--- src/rtl/instr_fetch_unit.sv ---
// Instruction fetch front end: credit-limited in-order word fetch into a prefetch FIFO,
// valid/ready delivery to decode, and redirect with stale-response dropping.
module instr_fetch_unit #(
  parameter logic [31:0] RESET_PC = 32'h0000_0000,
  parameter int unsigned DEPTH    = 4
) (
  input  logic        clock,
  input  logic        reset,
  output logic        imem_req_valid,
  input  logic        imem_req_ready,
  output logic [31:0] imem_req_addr,
  input  logic        imem_rsp_valid,
  input  logic [31:0] imem_rsp_data,
  output logic        instr_valid,
  input  logic        instr_ready,
  output logic [31:0] instr,
  output logic [31:0] instr_pc,
  input  logic        redirect,
  input  logic [31:0] redirect_pc
);

  localparam int unsigned AW      = $clog2(DEPTH);
  localparam int unsigned CW      = $clog2(DEPTH + 1);
  localparam logic [31:0] NOP     = 32'h0000_0013;
  localparam logic [CW:0] CREDITS = (CW + 1)'(DEPTH);
  localparam logic [AW-1:0] PTR_ONE = AW'(1);
  localparam logic [CW-1:0] CNT_ONE = CW'(1);

  logic [31:0]   fetch_pc_q;
  logic [31:0]   rsp_pc_q;
  logic [CW-1:0] outstanding_q, outstanding_d;
  logic [CW-1:0] drop_cnt_q, drop_cnt_d;
  logic [CW-1:0] count_q, count_d;
  logic [AW-1:0] wr_ptr_q, rd_ptr_q;
  logic [31:0]   data_mem_q [DEPTH];
  logic [31:0]   pc_mem_q   [DEPTH];

  logic [31:0] redirect_pc_aligned;
  logic [CW:0] in_use;
  logic        req_fire;
  logic        push;
  logic        pop;

  assign redirect_pc_aligned = redirect_pc & 32'hFFFF_FFFC;

  // Every request in flight owns a FIFO slot, so the FIFO can never overflow.
  assign in_use         = {1'b0, outstanding_q} + {1'b0, count_q};
  assign imem_req_valid = !reset && !redirect && (in_use < CREDITS);
  assign imem_req_addr  = reset ? RESET_PC : fetch_pc_q;
  assign req_fire       = imem_req_valid && imem_req_ready;

  assign push = imem_rsp_valid && !redirect && (drop_cnt_q == '0);

  assign instr_valid = !reset && !redirect && (count_q != '0);
  assign instr       = instr_valid ? data_mem_q[rd_ptr_q] : NOP;
  assign instr_pc    = instr_valid ? pc_mem_q[rd_ptr_q] : '0;
  assign pop         = instr_valid && instr_ready;

  // NOTE: every next-state value gets a default before any branch so no latch can be inferred.
  always_comb begin
    outstanding_d = outstanding_q;
    if (req_fire && !imem_rsp_valid) begin
      outstanding_d = outstanding_q + CNT_ONE;
    end else if (!req_fire && imem_rsp_valid) begin
      outstanding_d = outstanding_q - CNT_ONE;
    end

    drop_cnt_d = drop_cnt_q;
    if (redirect) begin
      drop_cnt_d = outstanding_d;
    end else if (imem_rsp_valid && (drop_cnt_q != '0)) begin
      drop_cnt_d = drop_cnt_q - CNT_ONE;
    end

    count_d = count_q;
    if (redirect) begin
      count_d = '0;
    end else if (push && !pop) begin
      count_d = count_q + CNT_ONE;
    end else if (!push && pop) begin
      count_d = count_q - CNT_ONE;
    end
  end

  // NOTE: state registers use non-blocking assignments so all of them update from pre-edge values.
  always_ff @(posedge clock) begin
    if (reset) begin
      fetch_pc_q    <= RESET_PC;
      rsp_pc_q      <= RESET_PC;
      outstanding_q <= '0;
      drop_cnt_q    <= '0;
      count_q       <= '0;
      wr_ptr_q      <= '0;
      rd_ptr_q      <= '0;
    end else begin
      outstanding_q <= outstanding_d;
      drop_cnt_q    <= drop_cnt_d;
      count_q       <= count_d;
      if (redirect) begin
        fetch_pc_q <= redirect_pc_aligned;
        rsp_pc_q   <= redirect_pc_aligned;
        wr_ptr_q   <= '0;
        rd_ptr_q   <= '0;
      end else begin
        if (req_fire) begin
          fetch_pc_q <= fetch_pc_q + 32'd4;
        end
        if (push) begin
          rsp_pc_q <= rsp_pc_q + 32'd4;
          wr_ptr_q <= wr_ptr_q + PTR_ONE;
        end
        if (pop) begin
          rd_ptr_q <= rd_ptr_q + PTR_ONE;
        end
      end
    end
  end

  // NOTE: the storage array is not reset; count_q alone decides which entries are meaningful.
  always_ff @(posedge clock) begin
    if (push && !reset) begin
      data_mem_q[wr_ptr_q] <= imem_rsp_data;
      pc_mem_q[wr_ptr_q]   <= rsp_pc_q;
    end
  end

endmodule

--- config.mk ---
export PLATFORM = ihp-sg13g2
export DESIGN_NAME = instr_fetch_unit
export DESIGN_NICKNAME = d
export VERILOG_FILES = /design/src/rtl/instr_fetch_unit.sv
export SDC_FILE = /design/constraint.sdc
export NUM_CORES = 1
export LEC_CHECK = 0
export ABC_AREA = 1
export ABC_CLOCK_PERIOD_IN_PS = 5700
export BUFFER_PORTS_ARGS = -buffer_cell sg13g2_buf_2
export CAP_MARGIN = 40
export CORE_ASPECT_RATIO = 0.75
export CORE_UTILIZATION = 25
export DETAILED_ROUTE_END_ITERATION = 12
export PLACE_DENSITY = 0.39
export SETUP_SLACK_MARGIN = 0.5
export SLEW_MARGIN = 10
export SYNTH_ARGS = -nofsm -noshare
export SYNTH_HDL_FRONTEND = slang
export SYNTH_SLANG_ARGS = --single-unit
--- constraint.sdc ---
create_clock -name clock -period 5.7 [get_ports clock]
set_input_delay 0.855 -clock clock [delete_from_list [all_inputs] [get_ports clock]]
set_output_delay 0.855 -clock clock [all_outputs]
set_load 0.02 [all_outputs]
After elaboration in Yosys (flattened, before gate mapping)
Memories as Yosys holds them, arrays and structs flattened. A register that Yosys moved wholly into a read port is not among the register bits.
Index checks and enable logic that the tools add are counted.
{"block": "word_totals", "ff_bits": 77, "ram_bits": 256, "inputBits": 70, "out_inout_bits": 98, "memories": 2}
{"block": "classes", "n_addsub": 10, "n_lt_le_gt_ge": 1, "n_mux": 19, "reduce_logical": 27}
{"name": "data_mem_q", "depth": 4, "word_bits": 32, "read_ports": 1, "rd_clocked_by_memory_dff": 1, "write_ports": 1, "line_no": "35", "text": "logic [31:0] data_mem_q [DEPTH];"}
{"name": "pc_mem_q", "depth": 4, "word_bits": 32, "read_ports": 1, "rd_clocked_by_memory_dff": 1, "write_ports": 1, "line_no": "36", "text": "logic [31:0] pc_mem_q [DEPTH];"}
{"cell": "$mux 32", "count": 7}
{"cell": "$add 32x3->32 const B", "count": 2}
{"cell": "$mux 3", "count": 6}
{"cell": "$logic_and 1x1->1", "count": 13}
{"cell": "$sub 3x1->3 const B", "count": 3}
{"cell": "$mux 2", "count": 4}
{"cell": "$reduce_bool 2->1", "count": 4}
{"cell": "$add 3x1->3 const B", "count": 2}
{"cell": "$logic_not 1->1", "count": 6}
{"cell": "$reduce_bool 3->1", "count": 2}
{"cell": "$add 2x1->2 const B", "count": 2}
{"cell": "$add 3x3->4", "count": 1}
{"cell": "$lt 4x3->1 const B", "count": 1}
{"cell": "$logic_not 3->1", "count": 1}
{"cell": "$mux 1", "count": 2}
{"cell": "$reduce_or 2->1", "count": 1}

Longest topological paths before layout
Gate-level depths: netlist (run 1).
{"block": "depth", "ltp_word": 9, "depth_mapped": 22, "ltp_nobuf": 21}

Worst setup path before layout (run 1)
OpenSTA, ideal clock, no wires.
{"block": "synth_path", "path_type": "input port to output port", "start": "input port reset", "end": "output port instr_pc[21]", "arrival_ns": 2.128, "required_ns": 4.845, "setup_slack_ns": 2.717, "path_stages": 8, "n_path_buf": 3, "cell_sequence": "buf_1 nor2_1 inv_1 a21oi_1 inv_1 buf_1 buf_1 a21oi_1"}
{"block": "synth_via", "elab_chain_len": 4}
{"element": "start: declaration", "line_no": "8", "text": "input logic reset,"}
{"element": "$logic_not 1->1", "line_no": "54", "text": "assign instr_valid = !reset && !redirect && (count_q != '0);"}
{"element": "$logic_and 1x1->1 (2 in a row)", "line_no": "54"}
{"element": "via instr_valid", "line_no": "14", "text": "output logic instr_valid,"}
{"element": "$mux 32", "line_no": "56", "text": "assign instr_pc = instr_valid ? pc_mem_q[rd_ptr_q] : '0;"}
{"element": "end: declaration", "line_no": "17", "text": "output logic [31:0] instr_pc,"}
The timed path passes the listed nets, and every way through them passes these cells.

Final worst setup path (run 1)
{"block": "layout_path", "start": "input port redirect", "end": "output port instr[9]"}
{"block": "layout_via", "elab_chain_len": 4}
{"element": "start: declaration", "line_no": "18", "text": "input logic redirect,"}
{"element": "$logic_not 1->1", "line_no": "54"}
{"element": "$logic_and 1x1->1 (2 in a row)", "line_no": "54"}
{"element": "$mux 32", "line_no": "55", "text": "assign instr = instr_valid ? data_mem_q[rd_ptr_q] : NOP;"}
{"element": "end: declaration", "line_no": "16", "text": "output logic [31:0] instr,"}
Every way passes these cells.

==> results of run 1 <==
[cell usage after synthesis (all sizes together)]
cell type	n
nand2	345
o21ai	328
dfrbpq	323
a21oi	222
inv	192
buf	141
nand2b	123
nand3	109
nor2	57
a22oi	33
nor3	17
xnor2	11
nor2b	7
nand4	6
a21o	4
a221oi	4
and2	4
nand3b	4
xor2	3
and3	1
and4	1
tiehi	1
tielo	1
[registers in the layout, summed over array words and instances, names as in the netlist, named ones only]
name	count
pc_mem_q	120
count_q	3
rsp_pc_q	30
outstanding_q	3
fetch_pc_q	30
rd_ptr_q	2
data_mem_q	128
drop_cnt_q	3
wr_ptr_q	2
[power groups by stage]
| stage | registers, uW | logic, uW | clock network, uW |
|---|---|---|---|
| 3_3_place_gp | 3480 | 432 | 0 |
| 6_report | 3450 | 428 | 2230 |
| 2_1_floorplan | 3460 | 317 | 0 |
| 5_1_grt | 3470 | 497 | 2370 |
| 3_5_place_dp | 3480 | 432 | 0 |
| 4_1_cts | 3450 | 436 | 2280 |
[per-layer routing]
layer,vias up,global-route usage (%),share of wire (%)
Metal5,-,0,0
Metal4,0,0,0.41
Metal3,49,10.1,45
Metal2,5994,14.0,54
Metal1,7462,-,-
[critical path, cell delays in order]
cell and delay (ps):
buf_2 110, nor2_1 220, inv_1 210, a21oi_1 530, inv_1 380, buf_1 250
buf_1 190, buf_1 180, a21oi_1 110, buf_2 130
[cell type report]
type                    instances  share of cell area [%]
flip-flops and latches        323                    44.2
clock buffers                  58                    7.35
multi-input cells            1279                    31.2
inverters                     192                    2.94
repair buffers                339                    7.69
tie cells                     327                    6.63
[cell families after synthesis]
| family | after synthesis | synth area share [%] |
|---|---|---|
| simple gates | 674 | 18.9 |
| compound gates | 591 | 18.8 |
| buf+inv | 333 | 7.19 |
| flops | 323 | 54.4 |
| xor+xnor | 14 | 0.698 |
| other cells | 2 | 0.0499 |
[through the flow]
step | hold WS [ps] | std cells | util (%) | total power (uW) | instance area (um2)
global placement | 275 | 2460 | 29.0 | 3910 | 33200
global route | 296 | 2518 | 31.3 | 6330 | 35800
detailed placement | 278 | 2460 | 29.0 | 3910 | 33200
CTS | 287 | 2518 | 31.3 | 6170 | 35800
floorplan | 266 | 2262 | - | 3770 | 31500
finish | 282 | 2518 | 31.3 | 6110 | 35800
[worst max-delay path by stage]
stage / startpoint / to / slack (ps) / depth (start not counted)
finish: redirect / instr[9] / 1670 / 10
global placement: redirect / instr[10] / 1570 / 10
floorplan: reset / instr_pc[21] / 2720 / 8
global route: redirect / instr[8] / 1240 / 10
CTS: redirect / instr[9] / 1450 / 10
detailed placement: redirect / instr[9] / 1450 / 10
==> insert_results.sql, run 1 <==
INSERT INTO impl_metrics (metric_group, metric, value, unit) VALUES
('placed_design', 'placement.io_buffers', '161', ''),
('clocking', 'post-cts-setup-buffer-count', '0', ''),
('routing', 'metal4_length', '264', 'um'),
('sta', 'clock-skew-final', '7.76', 'ps'),
('setup_path', 'reg2reg_to', 'rsp_pc_q[30]', ''),
('yosys', 'synthesis.instances', '1937', ''),
('pwr', 'portion_of_total_power_attributed_to_the_clock_network', '36.4', '%'),
('flow_run', 'cap_viol_max_count', '0', ''),
('global_routing', 'grt_max_degree', '9', ''),
('floorplan', 'num_tap_cells', '0', ''),
('cells_and_area', 'final_cell_mix', 'nand2_1, o21ai_1, dfrbpq_1, tiehi, a21oi_1', ''),
('setup_path', 'critical_path.reg2reg.startpoint', 'rsp_pc_q[4]', ''),
('cells_and_area', 'multi_input_area', '11200', 'um2'),
('worst_hold_path', 'hp-class', 'reg -> reg', ''),
('cells_and_area', 'drive_above_1_share', '9.57', '%'),
('sta', 'min_period', '4030', 'ps'),
('floorplan', 'die_h', '331', 'um'),
('yosys', 'post_synth_num_cell_types', '30', ''),
('routing', 'wl_metal2', '34.8', 'mm'),
('clocking', 'cts_max_path_buffers', '3', ''),
('routing', 'routed_via_density', '5.36', ''),
('setup_path', 'crit_path_end_kind', 'output port', ''),
('clocking', 'post_cts.resized_instances', '0', ''),
('sta', 'final_max_slew_viol_count', '0', ''),
('worst_hold_path', 'hold_path.startpoint', 'pc_mem_q[0][15]', ''),
('routing', 'route.detailed.wl_per_inst', '25.5', 'um'),
('cells_and_area', 'n_antenna_cell', '0', ''),
('clocking', 'clock_tree.root_cell', 'buf_16', ''),
('yosys', 'yosysWarningCount', '1', ''),
('routing', 'routed-via-count', '13500', ''),
('pwr', 'switching_share', '17.4', '%'),
('setup_path', 'critical_path_peak_fanout', '8', ''),
('clocking', 'cts_hold_repair.buffers', '0', ''),
('placed_design', 'dpl.hpwl', '49.9', 'mm'),
('setup_path', 'worstRegToRegCells', '16', ''),
('pwr', 'net-switching-power', '1060', 'uW'),
('global_routing', 'first_global_vias', '14700', ''),
('setup_path', 'worst_setup_path_start_kind', 'input pin', ''),
('sta', 'report.final.hold_viol_count', '0', ''),
('global_routing', 'antenna_found_initial', '0', ''),
('floorplan', 'placement_row_count', '77', ''),
('worst_hold_path', 'min_delay_worst_endpoint', 'pc_mem_q[0][15]', ''),
('global_routing', 'groute.usage.overall', '5.94', '%'),
('sta', 'final.setup.tns', '0', 'ps'),
('cells_and_area', 'final_net_count', '2582', ''),
('clocking', 'ctsHtreeMaxLevel', '3', ''),
('pwr', 'intPower', '5040', 'uW'),
('routing', 'post-route-drc-count', '0', ''),
('sta', 'tightestPinTransition', '620', 'ps'),
('sta', 'grt_setup_unrepaired', 'no', ''),
('pwr', 'static-leakage-power', '5.05', 'uW'),
('cells_and_area', 'fillCellCount', '7738', ''),
('global_routing', 'grt.overflow.total', '0', ''),
('setup_path', 'timing.critical_path.arrival', '3170', 'ps'),
('outcome', 'status', 'finished clean', ''),
('yosys', 'synth_area_leaders', 'dfrbpq_1, o21ai_1, nand2_1', ''),
('sta', 'final.period_utilization', '70.7', '%'),
('floorplan', 'fp.dieArea', '142000', 'um2'),
('pwr', 'max-vdd-ir-drop', '2.86', 'mV'),
('sta', 'fmax', '248', 'MHz'),
('floorplan', 'die-width', '429', 'um'),
('routing', 'drt-pass1-iter-count', '4', ''),
('clocking', 'tritoncts.num_buffers', '50', ''),
('setup_path', 'worstSetupPathType', 'in -> out', ''),
('clocking', 'insertion_delay', '290', 'ps'),
('routing', 'detail-route-antenna-nets', '0', ''),
('setup_path', 'ff2ff_setup_slack', '2670', 'ps'),
('yosys', 'syn-cell-area', '29100', 'um2'),
('sta', 'pins_over_their_fanout_limit', '0', ''),
('cells_and_area', 'layout_commonest_cell', 'nand2_1', ''),
('cells_and_area', 'flow.area_growth_from_synthesis', '23.0', '%');
Note: power is estimated with default switching activity, not from simulation.
==> run 2: changes to the inputs <==
Settings changed: ABC_AREA 1 to 0, ABC_CLOCK_PERIOD_IN_PS 5700 to 3600, PLACE_DENSITY 0.39 to 0.4.
Clock period 5.7 ns to 3.6 ns, I/O delays scaled along.
==> insert_results.sql, run 2 <==
INSERT INTO impl_metrics (metric_group, metric, value, unit) VALUES
('outcome', 'status', 'finished clean', ''),
('yosys', 'syn_avg_cell_area', '22.3', 'um2'),
('yosys', 'ys_seq_elements', '323', ''),
('cells_and_area', 'regMostFlops', 'data_mem_q', ''),
('setup_path', 'critical_path_peak_fanout', '8', ''),
('clocking', 'post-cts-setup-buffer-count', '0', ''),
('cells_and_area', 'n_antenna_cell', '0', ''),
('routing', 'metal4_length', '128', 'um'),
('yosys', 'synth_area_leaders', 'dfrbpq_1, mux2_1, mux4_1', ''),
('placed_design', 'dpl.hpwl', '45.3', 'mm'),
('clocking', 'ctsHtreeMaxLevel', '3', ''),
('clocking', 'insertion_delay', '290', 'ps'),
('clocking', 'post_cts.resized_instances', '0', ''),
('yosys', 'yosysWarningCount', '1', ''),
('pwr', 'max-vdd-ir-drop', '4.38', 'mV'),
('sta', 'fin_worst_hold_slack', '285', 'ps'),
('yosys', 'synth.most_common_cell', 'dfrbpq_1', ''),
('setup_path', 'worstPathBufferInverterCount', '4', ''),
('setup_path', 'critPathSlowestCell', 'nor4_1', ''),
('routing', 'detail_route.wirelength', '59.1', 'mm'),
('clocking', 'cts_hold_repair.buffers', '0', ''),
('global_routing', 'groute.usage.overall', '5.49', '%'),
('yosys', 'synth_common_cells', 'dfrbpq_1, mux2_1, buf_1, and2_1, mux4_1', ''),
('routing', 'drt-pass1-iter-count', '4', ''),
('routing', 'post-route-drc-count', '0', ''),
('global_routing', 'antenna_found_initial', '0', ''),
('cells_and_area', 'largest_register_ffs', '128', ''),
('setup_path', 'required', '3760', 'ps'),
('floorplan', 'num_tap_cells', '0', ''),
('sta', 'fmax', '414', 'MHz'),
('setup_path', 'cpLargestDelayFamily', 'buffers and inverters', ''),
('setup_path', 'crit_path_end_kind', 'flip-flop', ''),
('flow_run', 'cap_viol_max_count', '0', ''),
('yosys', 'synthesis.instances', '1277', ''),
('cells_and_area', 'drive_above_1_share', '14.0', '%'),
('setup_path', 'ff2ff_setup_slack', '1490', 'ps'),
('cells_and_area', 'largest_registers', 'data_mem_q: 128 flops, pc_mem_q: 120 flops', ''),
('setup_path', 'critical_path.most_common_cell', 'buf_1', ''),
('cells_and_area', 'flow.area_growth_from_synthesis', '22.1', '%'),
('clocking', 'cts.sink_count', '323', ''),
('sta', 'timing.final.setup_violations', '0', ''),
('placed_design', 'gpl.final_weighted_congestion', '0.500', ''),
('floorplan', 'core-area', '113000', 'um2'),
('setup_path', 'worst_setup_path_start_kind', 'input pin', ''),
('yosys', 'yosysTopAreaCell', 'dfrbpq_1', ''),
('setup_path', 'timing.critical_path.cells', 'buf_2, or2_1, buf_1, nor4_1, buf_1, buf_1, mux2_1', ''),
('yosys', 'post_synth_num_cell_types', '39', ''),
('yosys', 'syn-cell-area', '28500', 'um2'),
('floorplan', 'design.portCount', '168', ''),
('clocking', 'tritoncts.num_buffers', '50', ''),
('global_routing', 'grt.overflow.total', '0', ''),
('routing', 'first_iter_violations', '341', ''),
('setup_path', 'timing.critical_path.arrival', '2580', 'ps'),
('routing', 'route.detailed.wl_per_inst', '32.6', 'um'),
('placed_design', 'placement.io_buffers', '161', ''),
('sta', 'report.final.hold_viol_count', '0', ''),
('cells_and_area', 'final_net_count', '1876', ''),
('pwr', 'pwr_density_cell', '276', 'nW/um2'),
('floorplan', 'placement_row_count', '77', ''),
('routing', 'routed_via_density', '5.71', ''),
('worst_hold_path', 'hp-class', 'reg -> reg', ''),
('sta', 'max_slew_margin_vs_limit', '66.5', '%'),
('clocking', 'clock_tree.root_cell', 'buf_16', ''),
('pwr', 'static-leakage-power', '5.11', 'uW'),
('sta', 'final.setup.tns', '0', 'ps'),
('setup_path', 'slowest_delay', '610', 'ps'),
('sta', 'min_period', '2410', 'ps'),
('yosys', 'synth_flop_cell', 'dfrbpq_1', ''),
('routing', 'wl_metal2', '28.6', 'mm'),
('sta', 'grt_setup_unrepaired', 'no', ''),
('routing', 'routed-via-count', '10300', ''),
('clocking', 'clk_pin_slew_worst_paths', '20', 'ps'),
('routing', 'detail-route-antenna-nets', '0', ''),
('routing', 'metal3_length', '30.4', 'mm'),
('sta', 'final_max_slew_viol_count', '0', ''),
('global_routing', 'first_pass_grt_wire_length', '87.6', 'mm'),
('global_routing', 'first_global_vias', '11500', ''),
('clocking', 'cts_max_path_buffers', '3', ''),
('sta', 'pins_over_their_fanout_limit', '0', ''),
('clocking', 'cts_tree', 'done', ''),
('floorplan', 'fp.dieArea', '139000', 'um2'),
('cells_and_area', 'final_cell_mix', 'dfrbpq_1, tiehi, mux2_1', ''),
('sta', 'tightestPinTransition', '839', 'ps'),
('floorplan', 'die-width', '425', 'um'),
('sta', 'clock-skew-final', '6.76', 'ps'),
('yosys', 'synth_top_area_share', '55.5', '%'),
('setup_path', 'worstSetupPathType', 'in -> reg', ''),
('floorplan', 'die_h', '328', 'um'),
('yosys', 'ys_seq_area_share', '55.5', '%'),
('floorplan', 'start_util', '25.1', '%'),
('global_routing', 'grt_max_degree', '9', ''),
('sta', 'final.period_utilization', '67.0', '%');
==> run 2: cell types whose count changed after synthesis, moves of 62 or more <==
cell,previous run,this run
inv_1,188,19
a21oi_1,221,55
o21ai_1,328,58
and2_1,4,82
nand2_1,342,59
nand3_1,109,19
mux4_1,0,62
mux2_1,0,237
nand2b_1,123,11
==> run 2: kinds of logic after synthesis <==
logic type | count (synthesis) | synth area share [%]
other cells | 2 | 0.0509
mux | 299 | 23.4
xor+xnor | 41 | 2.09
buf+inv | 142 | 3.92
simple gates | 333 | 10.5
flops | 323 | 55.5
compound gates | 137 | 4.62
==> run 2: worst reg2reg max path: cells and delay by family (launching register included) <==
kind / cells / stage delay [ps]
buffers and inverters: 2 / 500
DFF: 1 / 190
muxes: 1 / 160
and+or+nand+nor: 3 / 1130
==> run 2: layout make-up <==
| class | count | area, um2 |
|---|---|---|
| flip-flops and latches | 323 | 15800 |
| inverters | 19 | 103 |
| fillers | 7340 | 78600 |
| tie cells | 327 | 2370 |
| clock buffers | 58 | 2630 |
| repair buffers | 275 | 2340 |
| multi-input cells | 810 | 11600 |
==> run 2: path summary, 6_finish.rpt <==
check                        from               end  depth (start not counted)
setup / recovery         redirect  data_mem_q[0][0]                          7
hold / removal    pc_mem_q[1][20]   pc_mem_q[1][20]                          2
setup reg to reg    drop_cnt_q[0]    pc_mem_q[3][4]                          6
hold reg to reg   pc_mem_q[1][20]   pc_mem_q[1][20]                          2
==> run 2: metal layers <==
| metal | up-vias | global-route usage [%] | share of wire, % |
|---|---|---|---|
| Metal2 | 4739 | 11.6 | 48 |
| Metal1 | 5575 | - | - |
| Metal4 | 0 | 0 | 0.22 |
| Metal3 | 29 | 10.4 | 51 |
| Metal5 | - | 0 | 0 |
==> run 2: power breakdown <==
part	internal (uW)	switching (uW)	total [uW]
Combinational	390	270	660
Sequential	5320	141	5470
Clock	2340	1160	3500
==> run 2: per-stage QoR <==
step	area, um2	util, %	setup slack [ps]	total power [uW]	std cells
detailed placement	32200	28.4	786	6180	1754
finish	34800	30.7	1190	9630	1812
CTS	34800	30.7	1050	9720	1812
global route	34800	30.7	970	9950	1812
floorplan	30900	-	1670	5970	1602
global placement	32200	28.4	857	6170	1754
==> run 3: changes to the inputs <==
Settings changed: ABC_AREA 0 to 1, ABC_CLOCK_PERIOD_IN_PS 3600 to 2350, PLACE_DENSITY 0.4 to 0.39.
Clock period 3.6 ns to 2.35 ns, I/O delays scaled along.
==> insert_results.sql, run 3 (synthesis results as in run 1) <==
INSERT INTO impl_metrics (metric_group, metric, value, unit) VALUES
('outcome', 'status', 'finished with violations', ''),
('outcome', 'violations', 'setup timing', ''),
('sta', 'setup_ws', '-292', 'ps'),
('routing', 'wl_metal2', '37.4', 'mm'),
('floorplan', 'core-area', '115000', 'um2'),
('floorplan', 'die-width', '429', 'um'),
('routing', 'metal4_length', '1.08', 'mm'),
('cells_and_area', 'final_std_cell_area_no_fill', '38500', 'um2'),
('setup_path', 'critical_path.most_common_cell', 'buf_1', ''),
('sta', 'final_max_slew_viol_count', '0', ''),
('placed_design', 'placed_area', '33900', 'um2'),
('cells_and_area', 'largest_register_ffs', '128', ''),
('sta', 'report.final.hold_viol_count', '0', ''),
('floorplan', 'num_tap_cells', '0', ''),
('setup_path', 'timing.critical_path.arrival', '2800', 'ps'),
('setup_path', 'slowest_delay', '180', 'ps'),
('worst_hold_path', 'hp-class', 'in -> reg', ''),
('sta', 'pins_over_their_fanout_limit', '0', ''),
('floorplan', 'design.portCount', '168', ''),
('routing', 'drt-pass1-iter-count', '8', ''),
('sta', 'grt_setup_unrepaired', 'yes', ''),
('cells_and_area', 'final_net_count', '2846', ''),
('pwr', 'static-leakage-power', '4.91', 'uW'),
('clocking', 'cts_hold_repair.buffers', '0', ''),
('floorplan', 'fp.dieArea', '142000', 'um2'),
('setup_path', 'crit_path_end_kind', 'flip-flop', ''),
('routing', 'detail-route-antenna-nets', '0', ''),
('clocking', 'cts.sink_count', '323', ''),
('flow_run', 'cap_viol_max_count', '0', ''),
('global_routing', 'grt_max_degree', '9', ''),
('cells_and_area', 'postLayoutCoreUtil', '33.6', '%'),
('placed_design', 'gpl.final_weighted_congestion', '0.461', ''),
('clocking', 'clock_tree.root_cell', 'buf_16', ''),
('routing', 'routed_via_density', '5.30', ''),
('cells_and_area', 'drive_above_1_share', '15.0', '%'),
('setup_path', 'worstSetupPathType', 'reg -> reg', ''),
('floorplan', 'die_h', '331', 'um'),
('sta', 'tightestPinTransition', '429', 'ps'),
('clocking', 'clk_pin_slew_worst_paths', '30', 'ps'),
('placed_design', 'placement.io_buffers', '161', ''),
('routing', 'metal3_length', '31.0', 'mm'),
('routing', 'routed-via-count', '14700', ''),
('floorplan', 'placement_row_count', '77', ''),
('global_routing', 'grt.overflow.total', '0', ''),
('routing', 'detail_route.wirelength', '69.5', 'mm'),
('global_routing', 'antenna_found_initial', '0', ''),
('global_routing', 'groute.usage.overall', '6.25', '%'),
('clocking', 'insertion_delay', '290', 'ps'),
('placed_design', 'dpl.hpwl', '51.3', 'mm'),
('routing', 'first_iter_violations', '642', ''),
('pwr', 'max-vdd-ir-drop', '6.62', 'mV'),
('clocking', 'tritoncts.num_buffers', '50', ''),
('floorplan', 'start_util', '25.4', '%'),
('placed_design', 'post_placement_cell_count', '2529', ''),
('sta', 'min_period', '2640', 'ps'),
('pwr', 'pwr_density_cell', '386', 'nW/um2'),
('global_routing', 'first_pass_grt_wire_length', '105', 'mm'),
('global_routing', 'first_global_vias', '15400', ''),
('cells_and_area', 'flow.area_growth_from_synthesis', '32.2', '%'),
('setup_path', 'required', '2510', 'ps'),
('sta', 'fmax', '379', 'MHz'),
('routing', 'post-route-drc-count', '0', ''),
('clocking', 'ctsHtreeMaxLevel', '3', ''),
('setup_path', 'critical_path_peak_fanout', '2', ''),
('setup_path', 'worst_setup_path_start_kind', 'flip-flop', ''),
('sta', 'final.setup.tns', '-1320', 'ps'),
('routing', 'route.detailed.wl_per_inst', '25.0', 'um'),
('cells_and_area', 'finish.cell_count_without_fillers', '2782', ''),
('cells_and_area', 'largest_registers', 'data_mem_q: 128 flops, pc_mem_q: 120 flops', ''),
('setup_path', 'critPathSlowestCell', 'dfrbpq_2', ''),
('clocking', 'cts_tree', 'done', ''),
('cells_and_area', 'n_antenna_cell', '0', ''),
('sta', 'max_slew_margin_vs_limit', '82.9', '%'),
('sta', 'final.period_utilization', '112', '%'),
('cells_and_area', 'final_cell_mix', 'o21ai_1, buf_1, nand2_1', ''),
('cells_and_area', 'regMostFlops', 'data_mem_q', ''),
('sta', 'clock-skew-final', '8.63', 'ps'),
('sta', 'timing.final.setup_violations', '10', ''),
('clocking', 'cts_max_path_buffers', '3', '');
run 3: changes by cell type in the layout (fill, tap and decap cells not counted), sizes merged, moves of 62 or more:
| cell | change |
|---|---|
| buf | +328 |
| nand2 | +285 |
| o21ai | +270 |
| mux2 | -237 |
| inv | +173 |
| a21oi | +166 |
| nand2b | +112 |
| nand3 | +90 |
| and2 | -78 |
| mux4 | -62 |
run 3: metrics by stage:
stage	power, uW	setup WS [ps]	hold WS (ps)
final	14900	-292	266
after global placement	9470	6.09	275
after global routing	15400	-503	205
after floorplan	9150	124	266
after detailed placement	9480	-25.8	279
after CTS	15000	71.7	197
run 3: worst paths after layout:
path                                  endpoint            from  slack, ps  cells past startpoint
worst max-delay path             fetch_pc_q[4]   fetch_pc_q[2]       -290                     35
worst max register to register   fetch_pc_q[4]   fetch_pc_q[2]       -290                     35
worst min-delay path             fetch_pc_q[9]  redirect_pc[9]        270                      3
worst min register to register  pc_mem_q[1][7]  pc_mem_q[1][7]        280                      2
run 3: cell type report:
class                      instances  area (um2)
timing repair buffer             603        5190
inverter                         192        1100
tie                              327        2370
sequential                       323       15800
fill                            7653       76100
multi-input combinational       1279       11400
clock buffer                      58        2630
run 3: critical path: cells and delay by family, from the launching register on:
kind                      cells  cell delay, ps
DFF                           1             180
buffers and inverters        31            2010
xor gates and xnor gates      1              80
AOI/OAI and AO/OA             2             160
and+or+nand+nor               1              40
run 3: metal layers:
| layer | GRT usage [%] | up-vias | share of wire (%) |
|---|---|---|---|
| Metal1 | - | 8000 | - |
| Metal2 | 14.7 | 6566 | 54 |
| Metal3 | 10.7 | 161 | 45 |
| Metal4 | 0.0149 | 4 | 1.5 |
| Metal5 | 0 | - | 0.017 |
run 3: where the power goes:
group | internal (uW) | switching (uW)
clock | 3590 | 1810
sequential | 8200 | 172
combinational | 472 | 604
total | 12300 | 2590
run 3: timing repair:
action,in CTS,in global routing
setup endpoints to repair,141,285
setup buffers,106,89
resized for setup,41,113
pin swaps,8,33
